$ cat src/rtl/input_debounce_interface.sv
// Three-channel debouncer for two slide switches and a pushbutton. Each raw input is
// synchronized, then accepted only after holding a new value for DEBOUNCE_CYCLES cycles.

module debounce_channel #(
  parameter int DEBOUNCE_CYCLES = 100000,
  parameter bit RISE_ONLY       = 1'b0
) (
  input  logic i_clock,
  input  logic i_reset,
  input  logic i_raw,
  output logic o_level,
  output logic o_pulse
);
  localparam int CW = (DEBOUNCE_CYCLES > 1) ? $clog2(DEBOUNCE_CYCLES) : 1;
  localparam logic [CW-1:0] LP_LAST = CW'(DEBOUNCE_CYCLES - 1);

  typedef enum logic {ST_STABLE = 1'b0, ST_TESTING = 1'b1} state_t;

  logic          r_sync1;
  logic          r_sync2;
  state_t        r_state;
  logic [CW-1:0] r_count;
  logic          r_stable;
  logic          r_pulse;

  state_t        w_state_nxt;
  logic [CW-1:0] w_count_nxt;
  logic          w_stable_nxt;
  logic          w_pulse_nxt;
  logic          w_differs;

  always_ff @(posedge i_clock) begin
    if (i_reset) begin
      r_sync1 <= 1'b0;
      r_sync2 <= 1'b0;
    end else begin
      r_sync1 <= i_raw;
      r_sync2 <= r_sync1;
    end
  end

  always_ff @(posedge i_clock) begin
    if (i_reset) begin
      r_state  <= ST_STABLE;
      r_count  <= '0;
      r_stable <= 1'b0;
      r_pulse  <= 1'b0;
    end else begin
      r_state  <= w_state_nxt;
      r_count  <= w_count_nxt;
      r_stable <= w_stable_nxt;
      r_pulse  <= w_pulse_nxt;
    end
  end

  assign w_differs = (r_sync2 != r_stable);

  always_comb begin
    w_state_nxt  = r_state;
    w_count_nxt  = r_count;
    w_stable_nxt = r_stable;
    w_pulse_nxt  = 1'b0;
    case (r_state)
      ST_STABLE: begin
        w_count_nxt = '0;
        if (w_differs) begin
          w_state_nxt = ST_TESTING;
          w_count_nxt = CW'(1);
        end
      end
      ST_TESTING: begin
        if (!w_differs) begin
          w_state_nxt = ST_STABLE;
          w_count_nxt = '0;
        end else if (r_count == LP_LAST) begin
          // Accept: the counter never wraps, it lands here instead.
          w_state_nxt  = ST_STABLE;
          w_count_nxt  = '0;
          w_stable_nxt = ~r_stable;
          w_pulse_nxt  = RISE_ONLY ? ~r_stable : 1'b1;
        end else begin
          w_count_nxt = r_count + 1'b1;
        end
      end
      default: begin
        w_state_nxt = ST_STABLE;
        w_count_nxt = '0;
      end
    endcase
  end

  assign o_level = r_stable;
  assign o_pulse = r_pulse;
endmodule

module input_debounce_interface #(
  parameter int DEBOUNCE_CYCLES = 100000
) (
  input  logic clock,
  input  logic reset,
  input  logic switch0,
  input  logic switch1,
  input  logic button,
  output logic write_block,
  output logic read_block,
  output logic button_level,
  output logic write_changed,
  output logic read_changed,
  output logic button_press
);
  debounce_channel #(.DEBOUNCE_CYCLES(DEBOUNCE_CYCLES), .RISE_ONLY(1'b0)) u_switch0 (
    .i_clock(clock), .i_reset(reset), .i_raw(switch0),
    .o_level(write_block), .o_pulse(write_changed)
  );

  debounce_channel #(.DEBOUNCE_CYCLES(DEBOUNCE_CYCLES), .RISE_ONLY(1'b0)) u_switch1 (
    .i_clock(clock), .i_reset(reset), .i_raw(switch1),
    .o_level(read_block), .o_pulse(read_changed)
  );

  // The button only reports presses; releases update the level silently.
  debounce_channel #(.DEBOUNCE_CYCLES(DEBOUNCE_CYCLES), .RISE_ONLY(1'b1)) u_button (
    .i_clock(clock), .i_reset(reset), .i_raw(button),
    .o_level(button_level), .o_pulse(button_press)
  );
endmodule

$ cat config.mk
export PLATFORM = ihp-sg13g2
export DESIGN_NAME = input_debounce_interface
export DESIGN_NICKNAME = d
export VERILOG_FILES = /design/src/rtl/input_debounce_interface.sv
export SDC_FILE = /design/constraint.sdc
export NUM_CORES = 1
export LEC_CHECK = 0
export BUFFER_PORTS_ARGS = -buffer_cell sg13g2_buf_1
export CAP_MARGIN = 20
export CELL_PAD_IN_SITES_DETAIL_PLACEMENT = 0
export CELL_PAD_IN_SITES_GLOBAL_PLACEMENT = 1
export CORE_ASPECT_RATIO = 0.7
export CORE_MARGIN = 20
export CORE_UTILIZATION = 54
export DETAILED_ROUTE_END_ITERATION = 16
export GPL_ROUTABILITY_DRIVEN = 0
export PLACE_DENSITY = 0.95
export SYNTH_ARGS = -nofsm -noshare
export SYNTH_HDL_FRONTEND = slang
export SYNTH_HIERARCHICAL = 1
export SYNTH_SLANG_ARGS = --single-unit
$ cat constraint.sdc
create_clock -name clock -period 2.35 [get_ports clock]
set_input_delay 0.3525 -clock clock [delete_from_list [all_inputs] [get_ports clock]]
set_output_delay 0.3525 -clock clock [all_outputs]
set_load 0.03 [all_outputs]
; ---- Word-level counts from Yosys, hierarchy flattened
; Index checks and enable logic that the tools add are counted.
[totals]
wordCells = 69
register_bits = 66
out_inout_bits = 6
[op_classes]
eq_ne = 6
mux = 26
add_sub_neg = 3
n_bitwise = 10
n_reduce_logical = 6
[op_table]
columns = cell, count
row1 = $mux W17, 6
row2 = $pmux W17 S2, 3
row3 = $add A17 B1 Y17 const B, 3
row4 = $eq A17 B17 Y1 const B, 3
row5 = $mux W1, 14
row6 = $not A1 Y1, 10
row7 = $reduce_and A3 Y1, 3
row8 = $pmux W1 S2, 3
row9 = $reduce_or A3 Y1, 2
row10 = $reduce_or A4 Y1, 1
row11 = $ne A1 B1 Y1, 3

; ---- Depth between registers and ports, before layout
; Gate-level depths: netlist of run 1.
[logic_depth]
depth_word = 4
depth_mapped = 6

; ---- By module
; Netlist of run 1, hierarchy kept.
[modules_own_cells]
columns = module, cells_per_inst, area_each_um2, seq_area_each_um2, instances
row1 = debounce_channel at u_switch0 ..., 110, 1957.7, 1077.8, 2
row2 = debounce_channel at u_button, 109, 2023.1, 1077.8, 1

; ---- Worst setup path before layout of run 1
; Ideal clock, no wire load.
[synth_path]
path_kind = register to register
startpoint = register u_switch0.r_count[1]
endpoint = register u_switch0.r_count[12]
synth_period_minus_slack_ns = 1.072
stages_incl_launch_ff = 6
n_path_buf = 1
setup_slack_ns = 1.278
arrival_ns = 0.953
required_time_ns = 2.231
path_cell_list = dfrbpq_1 > and4_2 > nand4_1 > o21ai_1 > buf_8 > nor2_1
[synth_between]
elab_chain_len = 4
elab_cells_between_ends = 5
cone_classes = add/sub: 1 / eq/ne: 1 / mux: 3
[synth_rtl]
columns = item, line
row1 = from (decl), 22  ; logic [CW-1:0] r_count;
row2 = from (signal assigned), 50  ; r_count <= w_count_nxt;
row3 = $add A17 B1 Y17 or $eq A17 B17 Y1 (tied branches), "82, 75"
row4 = $mux W17 (*), 75  ; end else if (r_count == LP_LAST) begin
row5 = $mux W17 (*), 72  ; if (!w_differs) begin
row6 = $pmux W17 S2 (*), 63  ; case (r_state)
; Mark *: on every way between the ends. The rest lies on a longest branch, timed or not.
; A chain may end at the register's enable or synchronous reset.

; ---- Worst setup path in the final report of run 1
[layout_path]
startpoint = register u_switch1.r_count[1]
endpoint = register u_switch1.r_count[14]
[layout_between]
elab_chain_len = 4
elab_cells_between_ends = 5
cone_classes = add/sub: 1 / eq/ne: 1 / mux: 3
[layout_rtl]
columns = item, line
row1 = from (decl), 22
row2 = from (signal assigned), 50
row3 = $add A17 B1 Y17 or $eq A17 B17 Y1 (tied branches), "82, 75"
row4 = $mux W17 (*), 75
row5 = $mux W17 (*), 72
row6 = $pmux W17 S2 (*), 63
; Marks and branches as above.

==> out/results.ini, run 1 <==
[clocking]
cts_sinks = 66
post_cts_resized = 0
cts_root_buf = buf_4
cts_made_buffers = 17
cts_buffer_depth = 2
cts_setup_buffers = 0
postCtsHoldBufs = 0
clk_pin_slew_ns = 0.03
clock_latency_ns = 0.33
htree_levels = 4
cts_tree = done

[run]
cap_viol_max_count = 0

[sta]
fin_crit_ns = 1.40
tns_ns = 0
period_share_pct = 59.7
hold_viol_final = 0
slew_headroom_pct = 85.3
fin_skew_ns = 0.00303
tightestPinTransition_ns = 0.368
whs_ns = 0.176
rsz0062_at_grt = false
fmax_mhz = 713
maxSlewViolCount = 0
drv_fanout = 1
setup_viol = 0

[layout]
fin_nets = 427
diodes = 0
postLayoutCellArea_um2 = 6900
drive_gt1_share_pct = 5.30
syn_to_final_growth_pct = 16.2
final_cells = 434
n_fill_cell = 492

[grt]
grt_pass1_vias = 2487
grt_overflow = 0
grt_max_degree = 17
grt_usage_pct = 5.78
antenna_found_initial = 0
grt_pass1_wl_um = 14000

[worst_setup_path]
critPathSlowestCell = o21ai_1
worstPathRequired_ns = 2.55
endpoint_kind = register
cp-start-kind = register
rr_worst_depth = 5
cp_max_fo = 8
r2r_end = u_switch1/r_count[14]
crit_start = u_switch1/r_count[1]
rrSetupSlack_ns = 0.95
r2r_start = u_switch1/r_count[1]
worstPathArrival_ns = 1.61
path_class = register to register
path_cells = and4_2, nand4_1, o21ai_1, buf_1, nor2_1
max_stage_delay_ns = 0.35
crit_end = u_switch1/r_count[14]

[logic_synthesis]
synth.cells.most_frequent = 66 x dfrbpq_1, 41 x nor2_1, 32 x xnor2_1
yosys.area.top_type = dfrbpq_1
ys_seq_area_share_pct = 54.4
ys_ff_latch = 66
syn_area_per_cell_um2 = 18.1
synth_top_cell_area_share_pct = 54.4
postSynthCellCount = 329
yosysWarnings = 6
synthFlopType = dfrbpq_1
synthesis.area_um2 = 5940
yosysMostFrequentCell = dfrbpq_1
yosysUniqueCellTypes = 33
yosys-top-cells-area = dfrbpq_1 54%, xnor2_1 7.8%, nor2_1 5.0%

[floorplan]
fp.dieArea_um2 = 21100
num_rows = 22
design.core.area_um2 = 10400
start_util_pct = 57.2
ioPinCount = 11
die_y_um = 128
die_w_um = 165
tapCellCount = 0

[detailed_routing]
first_pass_iters = 4
wl_per_cell_um = 19.0
drtIter0Drc = 89
via_per_inst = 5.50
ant_nets = 0
routed_wl_um = 8240
vias = 2388
drc = 0

[power_and_ir_drop]
p_seq_share_pct = 63.5
irDropWorstVdd_mv = 11.2
p_leak_nw = 249
switchingPower_w = 0.000346
power_w = 0.00241
p_clk_share_pct = 35.5
power_density_nw_per_um2 = 349
p_comb_share_pct = 1.0
p_int_w = 0.00206
p_sw_share_pct = 14.4

[place]
hpwlAfterDp_um = 6140
dpl.cell_count = 403
io_buffers = 10
place_area_um2 = 6430

[min_path]
hp-class = primary input to register

[run_status]
outcome = complete, but fails checks
violations = max-fanout violations

-- critical path: cells and delay by family, from the launching register on --
family                 cells  cell delay [ns]
AOI/OAI and AO/OA          1             0.35
buffers and inverters      1             0.24
DFF                        1             0.23
and+or+nand+nor            3             0.45
-- cell type report --
| cell class | instances | area (um^2) | share of cell area (%) |
|---|---|---|---|
| Timing Repair Buffer | 21 | 152 | 2.21 |
| Multi-Input combinational cell | 238 | 2500 | 36.2 |
| Sequential cell | 66 | 3230 | 46.9 |
| Tie cell | 66 | 479 | 6.94 |
| Clock inverter | 14 | 76.2 | 1.10 |
| Inverter | 12 | 65.3 | 0.947 |
| Clock buffer | 17 | 392 | 5.68 |
-- cells by family after synthesis --
| group | share of synthesized area (%) |
|---|---|
| simple gates | 27.8 |
| flops | 54.4 |
| xor+xnor | 11.5 |
| buf+inv | 3.09 |
| compound gates | 1.92 |
| mux | 0.917 |
| other cells | 0.367 |
-- worst min-delay path by stage --
stage                              endpoint  slack (ns)        startpoint  depth (start not counted)
after global placement     u_button/r_sync2        0.25  u_button/r_sync1                          1
after global routing      u_switch1/r_sync1        0.15           switch1                          2
after floorplan            u_button/r_sync2        0.24  u_button/r_sync1                          1
after detailed placement   u_button/r_sync2        0.25  u_button/r_sync1                          1
after CTS                  u_button/r_sync1        0.17            button                          2
final                      u_button/r_sync1        0.18            button                          2
-- layout by cell type, fill, tap and decap left out, drive strengths merged, types with 4 or more instances in the layout --
master / netlist / routed
and2: 6 / 6
buf: 10 / 38
xor2: 15 / 15
nand3: 16 / 16
inv: 12 / 26
nor2: 41 / 41
or2: 5 / 5
dfrbpq: 66 / 66
nor2b: 18 / 18
xnor2: 32 / 32
nor4: 15 / 15
nand2: 17 / 17
o21ai: 5 / 5
and4: 4 / 4
nand4: 22 / 22
nor3: 26 / 26
tiehi: 3 / 66
-- per-layer routing --
layer	GRT usage (%)	wire length [um]	up-vias
Metal1	-	-	1320
Metal2	13.1	4170	1043
Metal3	10.2	4000	25
Metal4	0	74	0
Metal5	0	0	-
-- sequential cells by signal, indices dropped and copies added, names as in the netlist --
register / cells
u_switch0/r_sync2: 1
u_button/r_state: 1
u_switch1/o_pulse: 1
u_switch0/r_sync1: 1
u_switch0/o_level: 1
u_switch0/r_count: 17
u_switch1/r_count: 17
u_button/r_sync1: 1
u_button/r_count: 17
u_switch1/r_state: 1
u_switch1/o_level: 1
u_switch1/r_sync1: 1
u_switch1/r_sync2: 1
u_switch0/o_pulse: 1
u_button/o_pulse: 1
u_switch0/r_state: 1
u_button/o_level: 1
u_button/r_sync2: 1
-- through the flow --
stage / setup slack [ns] / util [%]
after floorplan: 1.28 / -
after global routing: 0.780 / 66.5
final: 0.947 / 66.5
after CTS: 0.939 / 66.5
after global placement: 0.951 / 62.0
after detailed placement: 0.957 / 62.0
-- power groups by stage --
stage	registers, W	logic (W)	clock network [W]
floorplan	0.00154	0.0000180	0
detailed placement	0.00155	0.0000234	0
CTS	0.00153	0.0000235	0.000871
global placement	0.00154	0.0000230	0
global route	0.00153	0.0000293	0.000919
finish	0.00153	0.0000253	0.000855
Note: power is estimated with default switching activity, not from simulation.
==> run 2, diff against run 1 <==
--- a/config.mk
+++ b/config.mk
@@ -5,16 +5,17 @@
 export SDC_FILE = /design/constraint.sdc
 export NUM_CORES = 1
 export LEC_CHECK = 0
+export ABC_AREA = 1
 export BUFFER_PORTS_ARGS = -buffer_cell sg13g2_buf_1
 export CAP_MARGIN = 20
 export CELL_PAD_IN_SITES_DETAIL_PLACEMENT = 0
 export CELL_PAD_IN_SITES_GLOBAL_PLACEMENT = 1
 export CORE_ASPECT_RATIO = 0.7
 export CORE_MARGIN = 20
-export CORE_UTILIZATION = 54
+export CORE_UTILIZATION = 49
 export DETAILED_ROUTE_END_ITERATION = 16
 export GPL_ROUTABILITY_DRIVEN = 0
-export PLACE_DENSITY = 0.95
+export PLACE_DENSITY = 0.9
 export SYNTH_ARGS = -nofsm -noshare
 export SYNTH_HDL_FRONTEND = slang
 export SYNTH_HIERARCHICAL = 1
==> constraint.sdc (replaced) <==
create_clock -name clock -period 1.4 [get_ports clock]
set_input_delay 0.21 -clock clock [delete_from_list [all_inputs] [get_ports clock]]
set_output_delay 0.21 -clock clock [all_outputs]
set_load 0.03 [all_outputs]
==> run 2 against run 1 <==
Compared with the run above:
- the flow finishes with violations (max-fanout violations, negative setup slack)
- critical path depth increased by 4
- area after synthesis decreased by 7.9%
- sequential power up 68%
- combinational power increased by 73%
- sequential cell count unchanged
- highest routed layer unchanged
- non-clock buffer count rose by 27
- cell count up 9.4%
- cell area fell by 1.3%
- core utilization shrank 1.4 points
==> out/results.ini, run 2 <==
[run_status]
outcome = complete, but fails checks
violations = max-fanout violations, negative setup slack

[run]
cap_viol_max_count = 0

[logic_synthesis]
yosysWarnings = 6
yosysUniqueCellTypes = 19
ys_ff_latch = 66
synth.cells.most_frequent = 69 x nor2_1, 66 x dfrbpq_1, 55 x inv_1
yosysMostFrequentCell = nor2_1
yosys.area.top_type = dfrbpq_1
synthXorXnorAreaFrac_pct = 0.797
synth-compound-area-share_pct = 1.16
yosys.area_share.simple_pct = 32.6
syn_area_per_cell_um2 = 16.3
synthesis.area_um2 = 5470
ys_seq_area_share_pct = 59.1
synth_top_cell_area_share_pct = 59.1
synth_comb_area_leader = simple AND/OR/NAND/NOR gates
postSynthCellCount = 336
synth_mux_area_share_pct = 0
synthFlopType = dfrbpq_1
yosys-top-cells-area = dfrbpq_1 59%, nor2_1 9.2%, nor3_1 7.6%

[grt]
grt_overflow = 0
grt_usage_pct = 5.11
grt_pass1_wl_um = 12400
grt_max_degree = 17
grt_pass1_vias = 2352
antenna_found_initial = 0

[place]
io_buffers = 10
hpwlAfterDp_um = 5480
place_area_um2 = 6100
place_ws_ns = -0.0110

[sta]
maxSlewViolCount = 0
hold_viol_final = 0
slew_headroom_pct = 92.4
drv_fanout = 1
period_share_pct = 101
fin_skew_ns = 0.00400
rsz0062_at_grt = true
setup_viol = 2
fmax_mhz = 706
fin_crit_ns = 1.42
tightestPinTransition_ns = 0.189
fin_ws_ns = -0.0158

[worst_setup_path]
path_delay_family = simple AND/OR/NAND/NOR gates
max_stage_delay_ns = 0.20
r2r_start = u_switch1/r_count[0]
critPathSlowestCell = nand4_1
rr_worst_depth = 9
cp_common_cell = nor3_2
endpoint_kind = register
path_cells = nand2_2, nor3_2, nand4_1, nor3_2, nand4_1, nor3_2, nand2_2, nand2b_2, nor2b_2
r2r_end = u_switch1/r_count[16]
path_class = register to register
rrSetupSlack_ns = -0.02
worstPathArrival_ns = 1.63
path_buf_inv = 0
cp-start-kind = register
worstPathRequired_ns = 1.61
cp_max_fo = 4

[clocking]
cts_sinks = 66
cts_made_buffers = 17
clk_pin_slew_ns = 0.03
clock_latency_ns = 0.33
cts_tree = done
cts_root_buf = buf_4
htree_levels = 4
cts_buffer_depth = 2

[detailed_routing]
dr_wl_metal4_um = 152
vias = 2353
wl_metal3_um = 3530
wl_per_cell_um = 15.9
ant_nets = 0
via_per_inst = 4.95
drc = 0
drtIter0Drc = 82
routed_wl_um = 7580
wl_metal2_um = 3890
first_pass_iters = 4

[min_path]
hp-class = primary input to register
whs_endpoint = u_switch0/r_sync1
min_from = switch0
min_path_cells = 2

[layout]
postLayoutCellArea_um2 = 6810
drive_gt1_share_pct = 12.4
n_fill_cell = 517
final_common_cell = inv_1
final_util_pct = 65.1
final_cell_mix = 68 x inv_1, 67 x nor2_1, 66 x tiehi
regArea_um2 = 3240
top_regs = u_button/r_count x17, u_switch0/r_count x17, u_switch1/r_count x17
diodes = 0
fin_nets = 468
multiInputGateArea_um2 = 1950
syn_to_final_growth_pct = 24.5

[floorplan]
die_w_um = 166
die_y_um = 128
ioPinCount = 11
tapCellCount = 0
start_util_pct = 52.3
fp.dieArea_um2 = 21300
num_rows = 22
design.core.area_um2 = 10500

[power_and_ir_drop]
power_density_nw_per_um2 = 594
p_leak_nw = 258
irDropWorstVdd_mv = 7.40
power_w = 0.00404

## run 2: cell count changes in the layout (fill, tap and decap cells not counted), sizes merged, moves of 4 or more
cell   before  now
xnor2      32    3
nor4       15    7
nand4      22   10
nand2      17   32
or2         5    0
inv        26   69
nor2b      18   13
nand3      16    6
and4        4    0
xor2       15    0
buf        38   63
nor2       41   69
nor3       26   57
## run 2: worst max-delay path by stage
stage	startpoint	endpoint	slack, ns	cells past startpoint
CTS	u_switch1/r_count[0]	u_switch1/r_count[8]	0.02	14
global route	u_switch1/r_count[0]	u_switch1/r_count[16]	-0.12	9
floorplan	u_switch0/r_count[0]	u_switch0/r_count[16]	0.11	9
finish	u_switch1/r_count[0]	u_switch1/r_count[16]	-0.02	9
detailed placement	u_switch1/r_count[0]	u_switch1/r_count[14]	-0.01	10
global placement	u_switch0/r_count[0]	u_switch0/r_count[14]	0.09	10
## run 2: layout make-up
cell class                      instances  area share (%)
Tie cell                               66            7.04
Clock inverter                         14            1.12
Sequential cell                        66            47.6
Clock buffer                           17            5.76
Timing Repair Buffer                   48            5.44
Inverter                               55            4.42
Multi-Input combinational cell        209            28.6
## run 2: what timing repair did
item | 4_1_cts | 5_1_grt
resized for setup | 1 | 16
setup buffers | 9 | 13
hold buffers | 0 | 2
endpoints found under the setup margin | 2 | 15
gates cloned | 0 | 0
pin swaps | 2 | 13
hold endpoints to repair | 0 | 2
## run 2: layer usage
layer | global-route usage [%] | part of all wire [%] | up-vias
Metal2 | 12.2 | 51 | 996
Metal3 | 8.63 | 47 | 28
Metal1 | - | - | 1329
Metal5 | 0 | 0 | -
Metal4 | 0.155 | 2.0 | 0
## run 2: report_power, final
part           switching, W  internal (W)
Clock              0.000540      0.000890
Sequential       0.00000378       0.00256
Combinational     0.0000313     0.0000123
## run 2: worst reg2reg max path: cells and delay by family, from the launching register on
family / cells / stage delay (ns)
and+or+nand+nor: 9 / 1.11
DFF: 1 / 0.19
## run 2: cell families after synthesis
logic type                Yosys count
and+or+nand+nor                   199
other                               3
AOI/OAI and AO/OA                   7
DFF                                66
xor gates and xnor gates            3
buffers and inverters              58
## run 2: through the flow
step / setup TNS [ns] / std cells / hold WS (ns)
after global placement: 0 / 423 / 0.249
final: -0.0235 / 475 / 0.0358
after CTS: 0 / 463 / 0.00752
after floorplan: 0 / 399 / 0.243
after global routing: -0.452 / 475 / 0.0173
after detailed placement: -0.0220 / 423 / 0.253
==> run 3, diff against run 2 <==
--- a/config.mk
+++ b/config.mk
@@ -5,17 +5,16 @@
 export SDC_FILE = /design/constraint.sdc
 export NUM_CORES = 1
 export LEC_CHECK = 0
-export ABC_AREA = 1
 export BUFFER_PORTS_ARGS = -buffer_cell sg13g2_buf_1
 export CAP_MARGIN = 20
 export CELL_PAD_IN_SITES_DETAIL_PLACEMENT = 0
 export CELL_PAD_IN_SITES_GLOBAL_PLACEMENT = 1
 export CORE_ASPECT_RATIO = 0.7
 export CORE_MARGIN = 20
-export CORE_UTILIZATION = 49
+export CORE_UTILIZATION = 50
 export DETAILED_ROUTE_END_ITERATION = 16
 export GPL_ROUTABILITY_DRIVEN = 0
-export PLACE_DENSITY = 0.9
+export PLACE_DENSITY = 0.89
 export SYNTH_ARGS = -nofsm -noshare
 export SYNTH_HDL_FRONTEND = slang
 export SYNTH_HIERARCHICAL = 1
==> run 3 against run 2 <==
Compared with the run above:
- the run ends with max-fanout violations unresolved
- clock-buffer cell count is the same
- clock skew is essentially flat
- sequential share of layout area shrank 1.3 points
- non-clock buffer count shrank 18
- combinational power grew 5.3%
- critical endpoint is now u_button/r_count[10]
- die area grew 4.7%
- critical path depth shrank 4
==> out/results.ini, run 3 (same netlist as run 1, synthesis figures left out) <==
[sta]
hold_viol_final = 0
drv_fanout = 1
fin_skew_ns = 0.00448
whs_ns = 0.0270
setup_viol = 0
rsz0062_at_grt = false
period_share_pct = 88.6
maxSlewViolCount = 0
fin_ws_ns = 0.160
fin_crit_ns = 1.24
fmax_mhz = 807
tns_ns = 0
tightestPinTransition_ns = 0.258
slew_headroom_pct = 89.7

[floorplan]
num_rows = 23
fp.dieArea_um2 = 22300
tapCellCount = 0
ioPinCount = 11
design.core.area_um2 = 11300
die_y_um = 131
start_util_pct = 52.5
die_w_um = 170

[power_and_ir_drop]
p_seq_share_pct = 63.5
p_int_w = 0.00347
power_density_nw_per_um2 = 579
p_leak_nw = 293
irDropWorstVdd_mv = 5.75
p_clk_share_pct = 35.3
p_sw_share_pct = 14.2
switchingPower_w = 0.000574
power_w = 0.00404
p_comb_share_pct = 1.1

[layout]
syn_to_final_growth_pct = 17.6
fin_nets = 436
top_regs = u_button/r_count x17, u_switch0/r_count x17, u_switch1/r_count x17
final_cell_mix = 66 x dfrbpq_1, 66 x tiehi, 41 x nor2_1
drive_gt1_share_pct = 5.64
diodes = 0
final_util_pct = 61.8

[min_path]
whs_endpoint = u_switch1/r_sync1
hp-class = primary input to register
min_from = switch1
min_path_cells = 2

[detailed_routing]
wl_metal2_um = 4160
first_pass_iters = 4
dr_wl_metal4_um = 218
via_per_inst = 5.48
drc = 0
wl_metal3_um = 3950
drtIter0Drc = 129
ant_nets = 0
wl_per_cell_um = 18.8
routed_wl_um = 8340
vias = 2428

[run_status]
outcome = complete, but fails checks
violations = max-fanout violations

[grt]
grt_pass1_vias = 2504
antenna_found_initial = 0
grt_max_degree = 17
grt_overflow = 0
grt_pass1_wl_um = 14000
grt_usage_pct = 5.40

[worst_setup_path]
endpoint_kind = register
path_cells = and4_1, nand3_1, nor3_2, buf_2, nor3_1
path_buf_inv = 1
cp-start-kind = register
r2r_end = u_button/r_count[10]
rrSetupSlack_ns = 0.16
cp_max_fo = 8
path_class = register to register
critPathSlowestCell = and4_1
path_delay_family = simple AND/OR/NAND/NOR gates
r2r_start = u_button/r_count[0]
worstPathArrival_ns = 1.45
max_stage_delay_ns = 0.29
rr_worst_depth = 5
worstPathRequired_ns = 1.61

[place]
hpwlAfterDp_um = 6250
place_ws_ns = 0.163
io_buffers = 10

[clocking]
clk_pin_slew_ns = 0.03
htree_levels = 4
cts_sinks = 66
cts_tree = done
cts_root_buf = buf_4
cts_made_buffers = 17
cts_buffer_depth = 2
clock_latency_ns = 0.33

[run]
cap_viol_max_count = 0

[run 3: how the worst max path moves through the flow]
stage                               from                     to  cells after the start
floorplan           u_switch0/r_count[1]  u_switch0/r_count[12]                      5
detailed placement   u_button/r_count[0]   u_button/r_count[10]                      5
global route        u_switch0/r_count[5]   u_switch0/r_count[8]                      5
CTS                 u_switch1/r_count[0]  u_switch1/r_count[10]                      5
global placement    u_switch1/r_count[0]  u_switch1/r_count[14]                      5
finish               u_button/r_count[0]   u_button/r_count[10]                      5
[run 3: final cells by class]
cell class	instances	area [um^2]
clock inverters	14	76.2
fillers	597	4320
flip-flops and latches	66	3230
repair buffers	30	240
tie cells	66	479
multi-input cells	238	2500
clock buffers	17	392
inverters	12	65.3
[run 3: what timing repair did]
action                     CTS  global route
setup buffers                0             0
hold endpoints to repair     0             2
hold buffers                 0             2
setup endpoints to repair    0             0
resized for setup            0             0
[run 3: layer usage]
metal,GRT usage [%],share of wire (%),up-vias
Metal5,0,0,-
Metal4,0,2.6,0
Metal3,9.26,47,38
Metal2,12.7,50,1054
Metal1,-,-,1336
[run 3: power by group through the flow]
| stage | logic (W) | registers, W | clock network [W] |
|---|---|---|---|
| 5_1_grt | 0.0000543 | 0.00257 | 0.00154 |
| 6_report | 0.0000460 | 0.00257 | 0.00143 |
| 3_5_place_dp | 0.0000401 | 0.00259 | 0 |
| 4_1_cts | 0.0000403 | 0.00257 | 0.00147 |
| 3_3_place_gp | 0.0000398 | 0.00259 | 0 |
| 2_1_floorplan | 0.0000301 | 0.00259 | 0 |
[run 3: stage by stage]
step	area, um^2	cells
2_1_floorplan	6400	392
3_3_place_gp	6480	410
3_5_place_dp	6480	410
4_1_cts	6950	441
5_1_grt	6990	443
6_report	6990	443
